The PDK used here is IHP SG13G2 with a modified .lib file: the timing, capacitance and power values were changed, while the .lef, .gds and wire RC files are unchanged. All results below are for the modified .lib, and differ from what the original PDK gives.

## src/rtl/mem_access_pkg.sv

```systemverilog
// Shared definitions for the memory-access stage: instruction bundle,
// funct3 encodings, FSM states and the alignment rule.
package mem_access_pkg;

    typedef struct packed {
        logic       is_load;
        logic       is_store;
        logic [2:0] funct3;
    } instr_t;

    localparam logic [2:0] F3_B  = 3'd0;
    localparam logic [2:0] F3_H  = 3'd1;
    localparam logic [2:0] F3_W  = 3'd2;
    localparam logic [2:0] F3_BU = 3'd4;
    localparam logic [2:0] F3_HU = 3'd5;

    typedef enum logic [1:0] {
        IDLE,
        WAIT_ACK,
        DONE
    } state_e;

    // Unsigned variants exist only for loads; unknown encodings are faults.
    function automatic logic is_misaligned(
        input logic       store,
        input logic [2:0] f3,
        input logic [1:0] a
    );
        logic bad;
        case (f3)
            F3_B:    bad = 1'b0;
            F3_H:    bad = a[0];
            F3_W:    bad = |a;
            F3_BU:   bad = store;
            F3_HU:   bad = store | a[0];
            default: bad = 1'b1;
        endcase
        return bad;
    endfunction

endpackage

```

## src/rtl/mem_access_load_align.sv

```systemverilog
// Selects and extends the addressed byte/half/word from the read data.
module load_align
    import mem_access_pkg::*;
(
    input  logic [2:0]  funct3,
    input  logic [1:0]  a,
    input  logic [31:0] rdata,
    output logic [31:0] value
);

    logic [7:0]  byte_sel;
    logic [15:0] half_sel;

    always_comb begin
        byte_sel = rdata[8*a +: 8];
        half_sel = a[1] ? rdata[31:16] : rdata[15:0];
        case (funct3)
            F3_B:    value = {{24{byte_sel[7]}}, byte_sel};
            F3_BU:   value = {24'd0, byte_sel};
            F3_H:    value = {{16{half_sel[15]}}, half_sel};
            F3_HU:   value = {16'd0, half_sel};
            F3_W:    value = rdata;
            default: value = 32'd0;
        endcase
    end

endmodule

```

## src/rtl/mem_access.sv

```systemverilog
// Memory-access stage: issues one bus transaction per load/store and
// returns the aligned/extended load value or passes the ALU result through.
module mem_access
    import mem_access_pkg::*;
#(
    parameter int ADDR_W = 32
) (
    input  logic              clk,
    input  logic              rstn,
    input  logic              enabled,
    output logic              completed,
    input  instr_t            instr,
    input  logic [31:0]       result,
    input  logic [31:0]       store_data,
    output instr_t            instr_out,
    output logic [31:0]       data_out,
    output logic              fault,
    output logic              mem_req,
    output logic              mem_we,
    output logic [ADDR_W-1:0] mem_addr,
    output logic [31:0]       mem_wdata,
    output logic [3:0]        mem_wstrb,
    input  logic [31:0]       mem_rdata,
    input  logic              mem_ack
);

    state_e            state_q, state_d;
    instr_t            instr_q, instr_d;
    logic [1:0]        a_q, a_d;
    logic              completed_q, completed_d;
    logic              fault_q, fault_d;
    logic [31:0]       data_out_q, data_out_d;
    logic              mem_req_q, mem_req_d;
    logic              mem_we_q, mem_we_d;
    logic [ADDR_W-1:0] mem_addr_q, mem_addr_d;
    logic [31:0]       mem_wdata_q, mem_wdata_d;
    logic [3:0]        mem_wstrb_q, mem_wstrb_d;

    logic [31:0] load_val;
    logic [31:0] word_addr;
    logic        mis;

    load_align u_load_align (
        .funct3 (instr_q.funct3),
        .a      (a_q),
        .rdata  (mem_rdata),
        .value  (load_val)
    );

    always_comb begin
        state_d     = state_q;
        instr_d     = instr_q;
        a_d         = a_q;
        completed_d = completed_q;
        fault_d     = fault_q;
        data_out_d  = data_out_q;
        mem_req_d   = mem_req_q;
        mem_we_d    = mem_we_q;
        mem_addr_d  = mem_addr_q;
        mem_wdata_d = mem_wdata_q;
        mem_wstrb_d = mem_wstrb_q;
        word_addr   = {result[31:2], 2'b00};
        mis = is_misaligned(instr.is_store, instr.funct3, result[1:0]);

        case (state_q)
            IDLE: begin
                if (enabled) begin
                    instr_d     = instr;
                    a_d         = result[1:0];
                    data_out_d  = 32'd0;
                    fault_d     = 1'b0;
                    mem_we_d    = 1'b0;
                    mem_wstrb_d = 4'd0;
                    mem_wdata_d = 32'd0;
                    if (!instr.is_load && !instr.is_store) begin
                        state_d     = DONE;
                        completed_d = 1'b1;
                        data_out_d  = result;
                    end else if (mis) begin
                        state_d     = DONE;
                        completed_d = 1'b1;
                        fault_d     = 1'b1;
                    end else begin
                        state_d    = WAIT_ACK;
                        mem_req_d  = 1'b1;
                        mem_we_d   = instr.is_store;
                        mem_addr_d = ADDR_W'(word_addr);
                        if (instr.is_store) begin
                            case (instr.funct3)
                                F3_B: begin
                                    mem_wstrb_d = 4'b0001 << result[1:0];
                                    mem_wdata_d = {4{store_data[7:0]}};
                                end
                                F3_H: begin
                                    mem_wstrb_d = 4'b0011 << result[1:0];
                                    mem_wdata_d = {2{store_data[15:0]}};
                                end
                                default: begin
                                    mem_wstrb_d = 4'b1111;
                                    mem_wdata_d = store_data;
                                end
                            endcase
                        end
                    end
                end
            end
            WAIT_ACK: begin
                if (mem_ack) begin
                    state_d     = DONE;
                    completed_d = 1'b1;
                    mem_req_d   = 1'b0;
                    mem_we_d    = 1'b0;
                    mem_wstrb_d = 4'd0;
                    data_out_d  = instr_q.is_store ? 32'd0 : load_val;
                end
            end
            DONE: begin
                state_d     = IDLE;
                completed_d = 1'b0;
                fault_d     = 1'b0;
            end
            default: state_d = IDLE;
        endcase
    end

    always_ff @(posedge clk) begin
        if (!rstn) begin
            state_q     <= IDLE;
            instr_q     <= '0;
            a_q         <= 2'd0;
            completed_q <= 1'b0;
            fault_q     <= 1'b0;
            data_out_q  <= 32'd0;
            mem_req_q   <= 1'b0;
            mem_we_q    <= 1'b0;
            mem_addr_q  <= '0;
            mem_wdata_q <= 32'd0;
            mem_wstrb_q <= 4'd0;
        end else begin
            state_q     <= state_d;
            instr_q     <= instr_d;
            a_q         <= a_d;
            completed_q <= completed_d;
            fault_q     <= fault_d;
            data_out_q  <= data_out_d;
            mem_req_q   <= mem_req_d;
            mem_we_q    <= mem_we_d;
            mem_addr_q  <= mem_addr_d;
            mem_wdata_q <= mem_wdata_d;
            mem_wstrb_q <= mem_wstrb_d;
        end
    end

    assign completed = completed_q;
    assign fault     = fault_q;
    assign data_out  = data_out_q;
    assign instr_out = instr_q;
    assign mem_req   = mem_req_q;
    assign mem_we    = mem_we_q;
    assign mem_addr  = mem_addr_q;
    assign mem_wdata = mem_wdata_q;
    assign mem_wstrb = mem_wstrb_q;

endmodule

```

## config.mk

```make
export PLATFORM = ihp-sg13g2
export DESIGN_NAME = mem_access
export DESIGN_NICKNAME = d
export VERILOG_FILES = /design/src/rtl/mem_access_pkg.sv /design/src/rtl/mem_access_load_align.sv /design/src/rtl/mem_access.sv
export SDC_FILE = /design/constraint.sdc
export NUM_CORES = 1
export LEC_CHECK = 0
export ABC_CLOCK_PERIOD_IN_PS = 2700
export BUFFER_PORTS_ARGS = -buffer_cell sg13g2_buf_2
export CORE_ASPECT_RATIO = 0.8
export CORE_MARGIN = 20
export CORE_UTILIZATION = 40
export DETAILED_ROUTE_END_ITERATION = 8
export LIB_FILES = /design/modified/sg13g2_stdcell_typ_1p20V_25C.lib
export PLACE_DENSITY_LB_ADDON = 0.2
export SKIP_LAST_GASP = 1
export SYNTH_ARGS = -nofsm -noshare
export SYNTH_HDL_FRONTEND = slang
export SYNTH_HIERARCHICAL = 1
export SYNTH_SLANG_ARGS = --single-unit
```

## constraint.sdc

```tcl
create_clock -name clk -period 2.7 [get_ports clk]
set_input_delay 0.135 -clock clk [delete_from_list [all_inputs] [get_ports clk]]
set_output_delay 0.135 -clock clk [all_outputs]
set_load 0.05 [all_outputs]
```

## ihp-sg13g2_excerpts/config.mk

```make
# Excerpt of ihp-sg13g2/config.mk
# A value set with ?= is a default, which the design's own settings replace.
export DONT_USE_CELLS += \
sg13g2_lgcp_1 \
sg13g2_sighold \
sg13g2_slgcp_1 \
sg13g2_dfrbp_2
export MIN_ROUTING_LAYER    ?= Metal2
export MAX_ROUTING_LAYER    ?= Metal5
```

## ihp-sg13g2_excerpts/tech.lef

```lef
# Excerpt of ihp-sg13g2/lef/sg13g2_tech.lef
LAYER Metal1
  TYPE ROUTING ;
  DIRECTION HORIZONTAL ;
  PITCH 0.42 ;
  WIDTH 0.16 ;
END Metal1
LAYER Metal2
  TYPE ROUTING ;
  DIRECTION VERTICAL ;
  PITCH 0.48 ;
  WIDTH 0.20 ;
END Metal2
LAYER Metal3
  TYPE ROUTING ;
  DIRECTION HORIZONTAL ;
  PITCH 0.42 ;
  WIDTH 0.20 ;
END Metal3
LAYER Metal4
  TYPE ROUTING ;
  DIRECTION VERTICAL ;
  PITCH 0.48 ;
  WIDTH 0.20 ;
END Metal4
LAYER Metal5
  TYPE ROUTING ;
  DIRECTION HORIZONTAL ;
  PITCH 0.42 ;
  WIDTH 0.20 ;
END Metal5
# Excerpt of ihp-sg13g2/lef/sg13g2_stdcell.lef
SITE CoreSite
  CLASS CORE ;
  SIZE 0.48 BY 3.78 ;
END CoreSite
```

## ihp-sg13g2_excerpts/setRC.tcl

```tcl
# Excerpt of ihp-sg13g2/setRC.tcl
# Resistance in kohm and capacitance in pF, per um of wire. Final timing uses extracted values instead.
set_layer_rc -layer Metal2 -resistance 2.53519E-03 -capacitance 1.69121E-04
set_layer_rc -layer Metal3 -resistance 1.54329E-03 -capacitance 1.82832E-04
set_layer_rc -layer Metal4 -resistance 6.31424E-04 -capacitance 1.66454E-04
set_layer_rc -layer Metal5 -resistance 6.84051E-04 -capacitance 8.57431E-05
set_wire_rc -signal -resistance 2.07259E-03 -capacitance 1.73072E-04
set_wire_rc -clock -resistance 2.48603E-03 -capacitance 1.44812E-04
```

## ihp-sg13g2_excerpts/modified/cells.lib

```liberty
/* modified .lib (not the original values) */
/* An excerpt, not the whole library; the values are the modified ones that the flow read. It holds,
   for a selection of cell families, the type with the most instances after synthesis of the first
   run. It also covers part of the worst setup path after layout of the first run. Delay tables are
   given for some arcs of that path, cut to the rows and columns near its slews and loads. Where
   several tables fit an arc's edges, the slowest sets its delay; tables that set no delay on this
   path are left out. Further tables are examples, with their first few index points only. Other
   cells, attributes and tables are omitted. */
/* /design/modified/sg13g2_stdcell_typ_1p20V_25C.lib (modified) */
library (sg13g2_stdcell_typ_1p20V_25C) {
  delay_model : table_lookup;
  capacitive_load_unit (1,pf);
  leakage_power_unit : "1pW";
  time_unit : "1ns";
  voltage_unit : "1V";
  input_threshold_pct_fall : 50;
  input_threshold_pct_rise : 50;
  nom_voltage : 1.2;
  output_threshold_pct_fall : 50;
  output_threshold_pct_rise : 50;
  slew_lower_threshold_pct_fall : 20;
  slew_lower_threshold_pct_rise : 20;
  slew_upper_threshold_pct_fall : 80;
  slew_upper_threshold_pct_rise : 80;
  power_lut_template (POWER_7x7ds1) {
    variable_1 : input_transition_time;
    variable_2 : total_output_net_capacitance;
  }
  lu_table_template (TIMING_DELAY_7x7ds1) {
    variable_1 : input_net_transition;
    variable_2 : total_output_net_capacitance;
  }
  power_lut_template (passive_POWER_7x1ds1) {
    variable_1 : input_transition_time;
  }
  cell (sg13g2_a221oi_1) {
    area : 14.5152;
    cell_leakage_power : 391.483;
    pin (Y) {
      direction : "output";
      function : "!((A1*A2)+(B1*B2)+C1)";
      timing () {
        related_pin : "A1";
        timing_sense : negative_unate;
        timing_type : combinational;
        cell_rise (TIMING_DELAY_7x7ds1) {
          index_1 ("0.0186, 0.0966, 0.174");
          index_2 ("0.001, 0.0234, 0.039");
          values ( \
            "0.166592, 0.479466, 0.694077", \
            "0.210814, 0.526968, 0.742112", \
            "0.241505, 0.562775, 0.778376" \
          );
        }
      }
    }
    pin (A1) {
      direction : "input";
      capacitance : 0.00355986;
    }
    pin (A2) {
      direction : "input";
      capacitance : 0.00360296;
    }
    pin (B1) {
      direction : "input";
      capacitance : 0.00350944;
    }
    pin (B2) {
      direction : "input";
      capacitance : 0.00362471;
    }
    pin (C1) {
      direction : "input";
      capacitance : 0.00342708;
    }
  }
  cell (sg13g2_and2_1) {
    area : 9.072;
    cell_leakage_power : 240.818;
    pin (X) {
      direction : "output";
      function : "(A*B)";
      timing () {
        related_pin : "A";
        timing_sense : positive_unate;
        timing_type : combinational;
        cell_rise (TIMING_DELAY_7x7ds1) {
          index_1 ("0.0186, 0.0966");
          index_2 ("0.001, 0.0234");
          values ( \
            "0.078231, 0.159397", \
            "0.116215, 0.198529" \
          );
        }
      }
      internal_power () {
        related_pin : "B";
        rise_power (POWER_7x7ds1) {
          index_1 ("0.0186, 0.0966, 0.174");
          index_2 ("0.001, 0.0234");
          values ( \
            "0.0108864, 0.0114471", \
            "0.0105429, 0.0110449", \
            "0.0104804, 0.0108988" \
          );
        }
      }
    }
    pin (A) {
      direction : "input";
      capacitance : 0.00213575;
    }
    pin (B) {
      direction : "input";
      capacitance : 0.00213034;
    }
  }
  cell (sg13g2_buf_1) {
    area : 7.2576;
    cell_leakage_power : 175.404;
    pin (X) {
      direction : "output";
      function : "A";
    }
    pin (A) {
      direction : "input";
      capacitance : 0.00212759;
    }
  }
  cell (sg13g2_buf_2) {
    area : 9.072;
    pin (X) {
      direction : "output";
      function : "A";
      timing () {
        related_pin : "A";
        timing_sense : positive_unate;
        timing_type : combinational;
        cell_fall (TIMING_DELAY_7x7ds1) {
          index_1 ("0.0186, 0.0966, 0.174");
          index_2 ("0.001, 0.0468");
          values ( \
            "0.105002, 0.210817", \
            "0.167405, 0.275456", \
            "0.208433, 0.31976" \
          );
        }
      }
    }
    pin (A) {
      direction : "input";
      capacitance : 0.0024621;
    }
  }
  cell (sg13g2_dfrbpq_1) {
    area : 48.9888;
    cell_leakage_power : 1000.61;
    pin (Q) {
      direction : "output";
      function : "IQ";
      timing () {
        related_pin : "CLK";
        timing_sense : non_unate;
        timing_type : rising_edge;
        cell_rise (TIMING_DELAY_7x7ds1) {
          index_1 ("0.0186, 0.0966");
          index_2 ("0.001, 0.0234");
          values ( \
            "0.221963, 0.31461", \
            "0.275314, 0.368777" \
          );
        }
      }
    }
    pin (CLK) {
      direction : "input";
      capacitance : 0.00279738;
      internal_power () {
        rise_power (passive_POWER_7x1ds1) {
          index_1 ("0.0186, 0.0966, 0.174");
          values ( \
            "0.0134771, 0.0130058, 0.013038" \
          );
        }
      }
    }
    pin (D) {
      direction : "input";
      capacitance : 0.00143382;
    }
    pin (RESET_B) {
      direction : "input";
      capacitance : 0.00513753;
    }
    ff (IQ,IQN) {
      clear : "RESET_B'";
      clocked_on : "CLK";
      next_state : "D";
    }
  }
  cell (sg13g2_dlygate4sd3_1) {
    area : 16.3296;
    pin (X) {
      direction : "output";
      function : "A";
      timing () {
        related_pin : "A";
        timing_sense : positive_unate;
        timing_type : combinational;
        cell_fall (TIMING_DELAY_7x7ds1) {
          index_1 ("0.0186, 0.0966, 0.174");
          index_2 ("0.001, 0.0234");
          values ( \
            "0.61736, 0.751729", \
            "0.691569, 0.825898", \
            "0.753735, 0.888172" \
          );
        }
      }
    }
    pin (A) {
      direction : "input";
      capacitance : 0.00141165;
    }
  }
  cell (sg13g2_inv_1) {
    area : 5.4432;
    cell_leakage_power : 160.028;
    pin (Y) {
      direction : "output";
      function : "!(A)";
      timing () {
        related_pin : "A";
        timing_sense : negative_unate;
        timing_type : combinational;
        cell_rise (TIMING_DELAY_7x7ds1) {
          index_1 ("0.0186, 0.0966");
          index_2 ("0.001, 0.0234");
          values ( \
            "0.0339318, 0.14008", \
            "0.0657251, 0.210175" \
          );
        }
      }
    }
    pin (A) {
      direction : "input";
      capacitance : 0.00346961;
    }
  }
  cell (sg13g2_mux2_1) {
    area : 18.144;
    cell_leakage_power : 578.897;
    pin (X) {
      direction : "output";
      function : "(!S*A0)+(S*A1)";
      timing () {
        related_pin : "S";
        timing_sense : negative_unate;
        timing_type : combinational;
        when : "(A0 * !A1)";
        cell_fall (TIMING_DELAY_7x7ds1) {
          index_1 ("0.174, 0.3294");
          index_2 ("0.001, 0.0234, 0.039");
          values ( \
            "0.204862, 0.274702, 0.313284", \
            "0.237209, 0.307149, 0.345625" \
          );
        }
      }
      internal_power () {
        related_pin : "S";
        rise_power (POWER_7x7ds1) {
          index_1 ("0.0186, 0.0966, 0.174");
          index_2 ("0.001, 0.0234, 0.039");
          values ( \
            "0.00726142, 0.0075659, 0.0075879", \
            "0.00718834, 0.00747738, 0.0075241", \
            "0.00716338, 0.00739578, 0.00744506" \
          );
        }
      }
    }
    pin (A0) {
      direction : "input";
      capacitance : 0.0030308;
    }
    pin (A1) {
      direction : "input";
      capacitance : 0.00314422;
    }
    pin (S) {
      direction : "input";
      capacitance : 0.00550484;
    }
  }
  cell (sg13g2_nand2_1) {
    area : 7.2576;
    cell_leakage_power : 131.618;
    pin (Y) {
      direction : "output";
      function : "!(A*B)";
    }
    pin (A) {
      direction : "input";
      capacitance : 0.00227988;
    }
    pin (B) {
      direction : "input";
      capacitance : 0.00235271;
    }
  }
  cell (sg13g2_nand3_1) {
    area : 9.072;
    pin (Y) {
      direction : "output";
      function : "!(A*B*C)";
      timing () {
        related_pin : "C";
        timing_sense : negative_unate;
        timing_type : combinational;
        cell_rise (TIMING_DELAY_7x7ds1) {
          index_1 ("0.0186, 0.0966");
          index_2 ("0.001, 0.0234");
          values ( \
            "0.0376639, 0.115073", \
            "0.0741043, 0.16751" \
          );
        }
      }
    }
    pin (A) {
      direction : "input";
      capacitance : 0.00227502;
    }
    pin (B) {
      direction : "input";
      capacitance : 0.0023775;
    }
    pin (C) {
      direction : "input";
      capacitance : 0.00235354;
    }
  }
  cell (sg13g2_nor2_1) {
    area : 7.2576;
    cell_leakage_power : 129.361;
    pin (Y) {
      direction : "output";
      function : "!(A+B)";
      timing () {
        related_pin : "A";
        timing_sense : negative_unate;
        timing_type : combinational;
        cell_rise (TIMING_DELAY_7x7ds1) {
          index_1 ("0.0186, 0.0966");
          index_2 ("0.0234, 0.039");
          values ( \
            "0.307792, 0.467599", \
            "0.363191, 0.523535" \
          );
        }
      }
    }
    pin (A) {
      direction : "input";
      capacitance : 0.0026758;
    }
    pin (B) {
      direction : "input";
      capacitance : 0.00256877;
    }
  }
  cell (sg13g2_o21ai_1) {
    area : 9.072;
    cell_leakage_power : 325.465;
    pin (Y) {
      direction : "output";
      function : "!((A1+A2)*B1)";
      timing () {
        related_pin : "B1";
        timing_sense : negative_unate;
        timing_type : combinational;
        when : "(!A1 * A2)";
        cell_fall (TIMING_DELAY_7x7ds1) {
          index_1 ("0.0186, 0.0966, 0.174");
          index_2 ("0.001, 0.0234, 0.039");
          values ( \
            "0.0433561, 0.178098, 0.269353", \
            "0.0728726, 0.234165, 0.326793", \
            "0.0885462, 0.282094, 0.381006" \
          );
        }
      }
    }
    pin (A1) {
      direction : "input";
      capacitance : 0.00340527;
    }
    pin (A2) {
      direction : "input";
      capacitance : 0.00337401;
    }
    pin (B1) {
      direction : "input";
      capacitance : 0.00324173;
    }
  }
  cell (sg13g2_or3_1) {
    area : 12.7008;
    cell_leakage_power : 334.069;
    pin (X) {
      direction : "output";
      function : "(A+B+C)";
      timing () {
        related_pin : "A";
        timing_sense : positive_unate;
        timing_type : combinational;
        cell_rise (TIMING_DELAY_7x7ds1) {
          index_1 ("0.0186, 0.0966");
          index_2 ("0.001, 0.0234");
          values ( \
            "0.0742399, 0.152027", \
            "0.121258, 0.199499" \
          );
        }
      }
    }
    pin (A) {
      direction : "input";
      capacitance : 0.00246452;
    }
    pin (B) {
      direction : "input";
      capacitance : 0.00240125;
    }
    pin (C) {
      direction : "input";
      capacitance : 0.00228293;
    }
  }
  cell (sg13g2_tiehi) {
    area : 7.2576;
    cell_leakage_power : 121.939;
    pin (L_HI) {
      direction : "output";
      function : "1";
    }
  }
}
```

# results with the modified .lib
The excerpt's cells in the synthesized netlist of the first run
- cells by type (cell type ; count ; total area (µm²)):
    dfrbpq_1 ; 111 ; 5437.8
    mux2_1 ; 71 ; 1288.2
    and2_1 ; 61 ; 553.4
    o21ai_1 ; 61 ; 553.4
    nand2_1 ; 60 ; 435.5
    nand3_1 ; 39 ; 353.8
    nor2_1 ; 39 ; 283.0
    a221oi_1 ; 34 ; 493.5
    inv_1 ; 27 ; 147.0
    buf_1 ; 23 ; 166.9
    buf_2 ; 17 ; 154.2
    or3_1 ; 2 ; 25.4
    tiehi ; 1 ; 7.3
    other types (21) ; 136 ; 1942.7
    total ; 682 ; 11842.0

Worst setup path after layout of the first run, arc by arc
Extracted parasitics: loads include the wires, and delays are computed at the effective capacitance, not at the whole load.
- kind: input -> register
- input arrival: 0.1350 ns
- arcs (cell type ; arc ; transitions ; wire delay to the input (ns) ; slew at the input (ns) ; fanout ; output load (pF) ; arc delay (ns)):
    dlygate4sd3_1 ; A to X ; fall to fall ; 0.0000 ; 0.0000 ; 1 ; 0.0056 ; 0.6273
    buf_2 ; A to X ; fall to fall ; 0.0001 ; 0.0757 ; 6 ; 0.0279 ; 0.2136
    nor2_1 ; A to Y ; fall to rise ; 0.0002 ; 0.0954 ; 5 ; 0.0316 ; 0.4461
    buf_1 ; A to X ; rise to rise ; 0.0006 ; 0.4814 ; 4 ; 0.0296 ; 0.4172
    mux2_1 ; S to X ; rise to fall ; 0.0002 ; 0.2225 ; 1 ; 0.0034 ; 0.2225
    dlygate4sd3_1 ; A to X ; fall to fall ; 0.0000 ; 0.0400 ; 1 ; 0.0029 ; 0.6492
    nand3_1 ; C to Y ; fall to rise ; 0.0000 ; 0.0632 ; 1 ; 0.0050 ; 0.0738
    o21ai_1 ; B1 to Y ; rise to fall ; 0.0000 ; 0.0891 ; 1 ; 0.0020 ; 0.0774
- arrival time: 2.8634 ns
- data required time: 3.0554 ns
- path slack: 0.1919 ns

# results with the modified .lib
==> results.yml, run 1 <==
hold_path:
  holdPathEnd: "fault$_SDFFE_PN0P_"
  holdPathStages: 4
  hold_path.startpoint: "enabled"
  hold_path_class: "primary input to flop"
placement:
  placed_area_um2: 14400
  placement.io_buffers: 211
  dp.final_hpwl_um: 25200
  dp_slack_ns: 0.282
  gp_congestion: 0.553
synth:
  ys.warnings.count: 4
  synth_comb_area_leader: "simple AND/OR/NAND/NOR gates"
  synthesized_instance_count: 682
  yosys.cell_count.top_type: "sg13g2_dfrbpq_1"
  synth_compound_area_share_pct: 12.7
  synth_common_cells: "sg13g2_dfrbpq_1, sg13g2_mux2_1, sg13g2_and2_1, sg13g2_o21ai_1, sg13g2_nand2_1"
  post_synth_xor_area_fraction_pct: 0
  muxShareOfSynthArea_pct: 11.2
  ys_ff_latch: 111
  synth-simple-area-share_pct: 20.9
  netlist.top_cell.by_area: "sg13g2_dfrbpq_1"
  post_synth_instance_area_um2: 11800
  synth_top_area_share_pct: 45.9
  synth.area.top_cells: "sg13g2_dfrbpq_1, sg13g2_mux2_1, sg13g2_and2_1"
  predominant_post_synthesis_flop_cell: "sg13g2_dfrbpq_1"
  ys_types: 34
  syn-mean-instance-area_um2: 17.4
  synth-seq-area-share_pct: 45.9
clocking:
  clk_path_buf_depth: 2
  cts_sinks: 111
  number_of_h_tree_branching_levels: 4
  cts_tree: "done"
  cts_made_buffers: 17
  clk_latency_ns: 0.55
  clk_transition_reported_paths_ns: 0.06
  clock-root-buffer: "sg13g2_buf_8"
  post-cts-setup-buffers: 0
sta:
  timing.clock.skew_ns: 0.00462
  max_slew_violations: 0
  min_period_ns: 2.51
  final.setup.worst_slack_ns: 0.192
  timing.setup.tns_ns: 0
  number_of_max_fanout_violations_in_the_final_report: 1
  tightestPinTransition_ns: 0.714
  slew-limit-headroom_pct: 71.5
  grt_setup_unrepaired: "no"
  min_period_over_period_pct: 92.9
  hold_viol_final: 0
  setup_viol_count_final: 0
  fin_hold_ws_ns: 0.0484
  maximum_operating_frequency_ghz: 0.399
setup_path:
  critical_path.n_buffers_inverters: 4
  worst_path_most_repeated_cell: "sg13g2_dlygate4sd3_1"
  timing.critical_path.required_ns: 3.06
  worst-path-stages: 8
  worstReg2RegStart: "state_q[0]$_SDFFE_PN0P_"
  arrival_ns: 2.86
  critical_path.top_delay_family: "buffers and inverters"
  crit_path_cell_trace: "dlygate4sd3_1, buf_2, nor2_1, buf_1, mux2_1, dlygate4sd3_1, nand3_1, o21ai_1"
  cp_slowest_stage_delay_ns: 0.65
  cp-start-kind: "primary input"
  slowest_stage: "sg13g2_dlygate4sd3_1"
  crit_path_max_fanout: 6
  classification_of_the_worst_setup_path: "primary input to flop"
  worst_setup_path_end_kind: "flop"
  worstRegToRegCells: 6
  reg2reg_slack_ns: 0.30
  endpoint_of_the_worst_register_to_register_path: "mem_wdata[27]$_SDFFE_PN0P_"
global_routing:
  grt_pass1_vias: 6348
  largest_net_degree_at_the_start_of_global_routing: 17
  grt.total_usage_pct: 9.12
  grt_antenna_before_repair: 0
  grt_pass1_wl_um: 45600
  gr-total-overflow: 0
floorplan:
  core.rowCount: 40
  floorplan.die_area_um2: 45100
  floorplan.io_pins: 214
  die_w_um: 232
  core_um2: 29000
  die-height_um: 194
  start_util_pct: 40.8
  tapCellCount: 0
layout:
  final_cell_area_um2: 16300
  post_route_cells_drive_above_1_share_pct: 25.4
  layout.nets: 1218
  final_cell_utilization_of_the_core_pct: 56.0
  num_antenna_cells: 0
  synthToLayoutAreaGrowth_pct: 37.3
routing:
  routed_wl_um: 31100
  drt_first_iter_violations: 374
  detail_route.first_pass.iterations: 4
  route.detailed.drc: 0
  detail-route-antenna-nets: 0
  vias: 5970
  route.detailed.vias_per_inst: 5.37
  routedWlPerCell_um: 28.0
power:
  p_leak_nw: 1840
  p_int_w: 0.00371
  switching_power_w: 0.000910
  pwr-share-seq_pct: 61.5
  power.density_cell_area_nw_per_um2: 284
  combinationalPowerShare_pct: 14.0
  power.ir.vdd_worst_v: 0.00348
  clockPowerShare_pct: 24.5
  sw_frac_of_total_pct: 19.7
status:
  failed_checks: "max-fanout violations"
  outcome: "finished with violations"
run:
  max_cap_viol_count: 0
## cell type report
cell class / count / area, um^2
Fill cell: 1626 / 12800
Multi-Input combinational cell: 472 / 5310
Tie cell: 113 / 820
Timing Repair Buffer: 370 / 3770
Inverter: 28 / 165
Clock buffer: 18 / 758
Sequential cell: 111 / 5440
## registers in the layout, indices dropped and copies added (netlist names), 2 cells and up
name / flops
data_out: 32
mem_wdata: 32
mem_addr: 30
instr_out: 5
mem_wstrb: 4
a_q: 2
state_q: 2
## cell families (layout without fill, tap and decap cells)
| group | count (synthesis) | in the layout |
|---|---|---|
| DFF | 111 | 111 |
| and+or+nand+nor | 261 | 261 |
| AOI/OAI and AO/OA | 139 | 139 |
| other | 2 | 113 |
| buffers and inverters | 97 | 416 |
| muxes | 72 | 72 |
## worst reg2reg max path, stage delays in order, from the launching register on
cell and delay (ns):
sg13g2_dfrbpq_1 0.34, sg13g2_nand2b_2 0.23, sg13g2_nor2_1 0.49, sg13g2_buf_2 0.43, sg13g2_buf_8 0.20, sg13g2_buf_1 0.33
sg13g2_o21ai_1 0.18
## how the worst max path moves through the flow
stage                               from                         end  slack, ns
2_1_floorplan  instr_out[0]$_SDFFE_PN0P_   data_out[16]$_SDFFE_PN0P_       0.70
3_3_place_gp                    instr[3]   data_out[31]$_SDFFE_PN0P_       0.57
3_5_place_dp     state_q[0]$_SDFFE_PN0P_  mem_wdata[27]$_SDFFE_PN0P_       0.28
4_1_cts          state_q[0]$_SDFFE_PN0P_  mem_wdata[27]$_SDFFE_PN0P_       0.26
5_1_grt          state_q[0]$_SDFFE_PN0P_  mem_wdata[12]$_SDFFE_PN0P_       0.09
6_report                        instr[2]  mem_wdata[20]$_SDFFE_PN0P_       0.19
## power by group through the flow
| stage | combinational (W) | sequential (W) | clock (W) |
|---|---|---|---|
| after global placement | 0.000593 | 0.00289 | 0 |
| final | 0.000649 | 0.00284 | 0.00113 |
| after global routing | 0.000710 | 0.00284 | 0.00122 |
| after CTS | 0.000646 | 0.00284 | 0.00116 |
| after detailed placement | 0.000597 | 0.00289 | 0 |
| after floorplan | 0.000305 | 0.00300 | 0 |
## stage by stage
stage	instances	total power, W
floorplan	793	0.00330
global placement	1023	0.00348
detailed placement	1025	0.00349
CTS	1112	0.00464
global route	1112	0.00477
finish	1112	0.00462
## routing by layer
metal	up-vias	share of wire [%]	global-route usage [%]	wire length (um)
Metal2	2633	51	21.5	15900
Metal4	3	2.7	0.200	832
Metal1	3212	-	-	-
Metal5	-	0.029	0	9
Metal3	122	46	15.5	14400
## cells in the final DEF, fill, tap and decap left out, drive strengths merged, types with 7 or more instances in the layout
cell and n:
buf 319, dfrbpq 111, tiehi 111, mux2 71, dlygate4sd3 69, o21ai 61
and2 61, nand2 60, nor2 41, nand3 39, nor3 37, a221oi 34
inv 28, a21oi 25, a22oi 15, nor2b 9, nand2b 7
## repair_timing
action                                 4_1_cts  5_1_grt
hold buffers                                69        0
endpoints found under the hold margin       67        0
gates resized for setup                      0        0
No activity file was read; power rests on OpenSTA's default activity.
==> run 2, diff against run 1 <==
--- a/config.mk
+++ b/config.mk
@@ -12,6 +12,7 @@
 export CORE_UTILIZATION = 40
 export DETAILED_ROUTE_END_ITERATION = 8
 export LIB_FILES = /design/modified/sg13g2_stdcell_typ_1p20V_25C.lib
+export MAX_ROUTING_LAYER = Metal4
 export PLACE_DENSITY_LB_ADDON = 0.2
 export SKIP_LAST_GASP = 1
 export SYNTH_ARGS = -nofsm -noshare
# results with the modified .lib
==> run 2 against run 1 <==
  * The run still ends with max-fanout violations unresolved
  * Combinational power hardly changed
  * Routed wire length grew 0.33%
  * Cell area unchanged
  * Clock skew about the same
  * Sequential power barely moved
  * Sequential share of layout area is the same
  * Worst setup slack lost 0.0084 ns
  * Critical endpoint unchanged
  * Largest cell class unchanged
==> results.yml, run 2 (same netlist as run 1, synthesis figures left out) <==
clocking:
  cts_made_buffers: 17
  clock-root-buffer: "sg13g2_buf_8"
  post-cts-setup-buffers: 0
  number_of_h_tree_branching_levels: 4
  clk_latency_ns: 0.55
  cts_tree: "done"
  cts_sinks: 111
  clk_transition_reported_paths_ns: 0.06
  clk_path_buf_depth: 2
  post_cts.resized_instances: 0
  holdBufCountCts: 69
sta:
  setup_viol_count_final: 0
  grt_setup_unrepaired: "no"
  timing.setup.tns_ns: 0
  timing.clock.skew_ns: 0.00424
  min_period_ns: 2.52
  slew-limit-headroom_pct: 71.0
  max_slew_violations: 0
  final.setup.worst_slack_ns: 0.183
  min_period_over_period_pct: 93.2
  maximum_operating_frequency_ghz: 0.397
  number_of_max_fanout_violations_in_the_final_report: 1
  hold_viol_final: 0
  tightestPinTransition_ns: 0.726
setup_path:
  classification_of_the_worst_setup_path: "primary input to flop"
  worstRegToRegCells: 6
  critical_path.n_buffers_inverters: 4
  worst_setup_path_end_kind: "flop"
  cp-start-kind: "primary input"
  crit_path_cell_trace: "dlygate4sd3_1, buf_2, nor2_1, buf_1, mux2_1, dlygate4sd3_1, nand3_1, o21ai_1"
  endpoint_of_the_worst_register_to_register_path: "mem_wdata[27]$_SDFFE_PN0P_"
  critical_path.top_delay_family: "buffers and inverters"
  arrival_ns: 2.87
  crit_path_max_fanout: 6
  slowest_stage: "sg13g2_dlygate4sd3_1"
  worstReg2RegStart: "state_q[0]$_SDFFE_PN0P_"
  timing.critical_path.required_ns: 3.05
  worst_path_most_repeated_cell: "sg13g2_dlygate4sd3_1"
  cp_slowest_stage_delay_ns: 0.65
  reg2reg_slack_ns: 0.30
global_routing:
  grt_antenna_before_repair: 0
  grt.total_usage_pct: 12.7
  largest_net_degree_at_the_start_of_global_routing: 17
  grt_pass1_vias: 6387
  gr-total-overflow: 0
  grt_pass1_wl_um: 45800
hold_path:
  hold_path_class: "primary input to flop"
  holdPathEnd: "fault$_SDFFE_PN0P_"
  hold_path.startpoint: "enabled"
  holdPathStages: 4
floorplan:
  floorplan.die_area_um2: 45100
  tapCellCount: 0
  die-height_um: 194
  die_w_um: 232
  start_util_pct: 40.8
  core.rowCount: 40
  floorplan.io_pins: 214
  core_um2: 29000
routing:
  wl_metal4_um: 627
  drt_first_iter_violations: 314
  metal3_wirelength_um: 14500
  detail_route.first_pass.iterations: 4
  routed_wl_um: 31200
  metal2_length_um: 16200
  detail-route-antenna-nets: 0
  maxUsedRoutingLayer: "Metal4"
  route.detailed.drc: 0
  vias: 5967
  routedWlPerCell_um: 28.1
  route.detailed.vias_per_inst: 5.37
run:
  max_cap_viol_count: 0
layout:
  mostFrequentLayoutCells: "sg13g2_buf_2, sg13g2_dfrbpq_1, sg13g2_tiehi, sg13g2_buf_1, sg13g2_mux2_1"
  layout.nets: 1218
  layout.cells.most_common: "sg13g2_buf_2"
  num_antenna_cells: 0
  post_route_cells_drive_above_1_share_pct: 25.4
  final_cell_utilization_of_the_core_pct: 56.0
  synthToLayoutAreaGrowth_pct: 37.3
placement:
  gp_congestion: 0.690
  dp_slack_ns: 0.282
  placement.io_buffers: 211
  dp.final_hpwl_um: 25200
status:
  outcome: "finished with violations"
  failed_checks: "max-fanout violations"
power:
  p_leak_nw: 1840
  power.density_cell_area_nw_per_um2: 284
  power.ir.vdd_worst_v: 0.00348
## run 2: cell counts in the layout (fill, tap and decap cells not counted)
Identical to the previous run, type by type.
## run 2: cell type report
| type | instances | area (um^2) |
|---|---|---|
| fill | 1626 | 12800 |
| multi-input combinational | 472 | 5310 |
| timing repair buffer | 370 | 3770 |
| inverter | 28 | 165 |
| tie | 113 | 820 |
| sequential | 111 | 5440 |
| clock buffer | 18 | 758 |
## run 2: through the flow
step                      hold WS, ns  std cells  total power, W  instance area [um^2]
final                          0.0478       1112         0.00462                 16300
after global routing           0.0360       1112         0.00477                 16300
after detailed placement        0.409       1025         0.00349                 14400
after CTS                      0.0255       1112         0.00464                 16300
after global placement          0.399       1023         0.00348                 14400
after floorplan                 0.300        793         0.00330                 12600
## run 2: per-layer routing
layer   up-vias  track usage, %
Metal3      106            15.5
Metal5        -               -
Metal1     3209               -
Metal4        0           0.200
Metal2     2652            21.6
## run 2: worst max-delay path by stage
| stage | from | slack (ns) | end | cells after the start |
|---|---|---|---|---|
| final | instr[2] | 0.18 | mem_wdata[20]$_SDFFE_PN0P_ | 8 |
| after global placement | instr[3] | 0.57 | data_out[31]$_SDFFE_PN0P_ | 7 |
| after floorplan | instr_out[0]$_SDFFE_PN0P_ | 0.70 | data_out[16]$_SDFFE_PN0P_ | 8 |
| after CTS | state_q[0]$_SDFFE_PN0P_ | 0.26 | mem_wdata[27]$_SDFFE_PN0P_ | 6 |
| after global routing | state_q[0]$_SDFFE_PN0P_ | 0.08 | mem_wdata[12]$_SDFFE_PN0P_ | 6 |
| after detailed placement | state_q[0]$_SDFFE_PN0P_ | 0.28 | mem_wdata[27]$_SDFFE_PN0P_ | 6 |
## run 2: report_power, final
group / internal [W] / switching, W
clock network: 0.000670 / 0.000459
logic: 0.000228 / 0.000421
registers: 0.00281 / 0.0000305
## run 2: worst reg2reg max path, stage delays in order (launching register included)
cell and delay, ns:
sg13g2_dfrbpq_1 0.34, sg13g2_nand2b_2 0.23, sg13g2_nor2_1 0.49, sg13g2_buf_2 0.42
sg13g2_buf_8 0.20, sg13g2_buf_1 0.34, sg13g2_o21ai_1 0.18
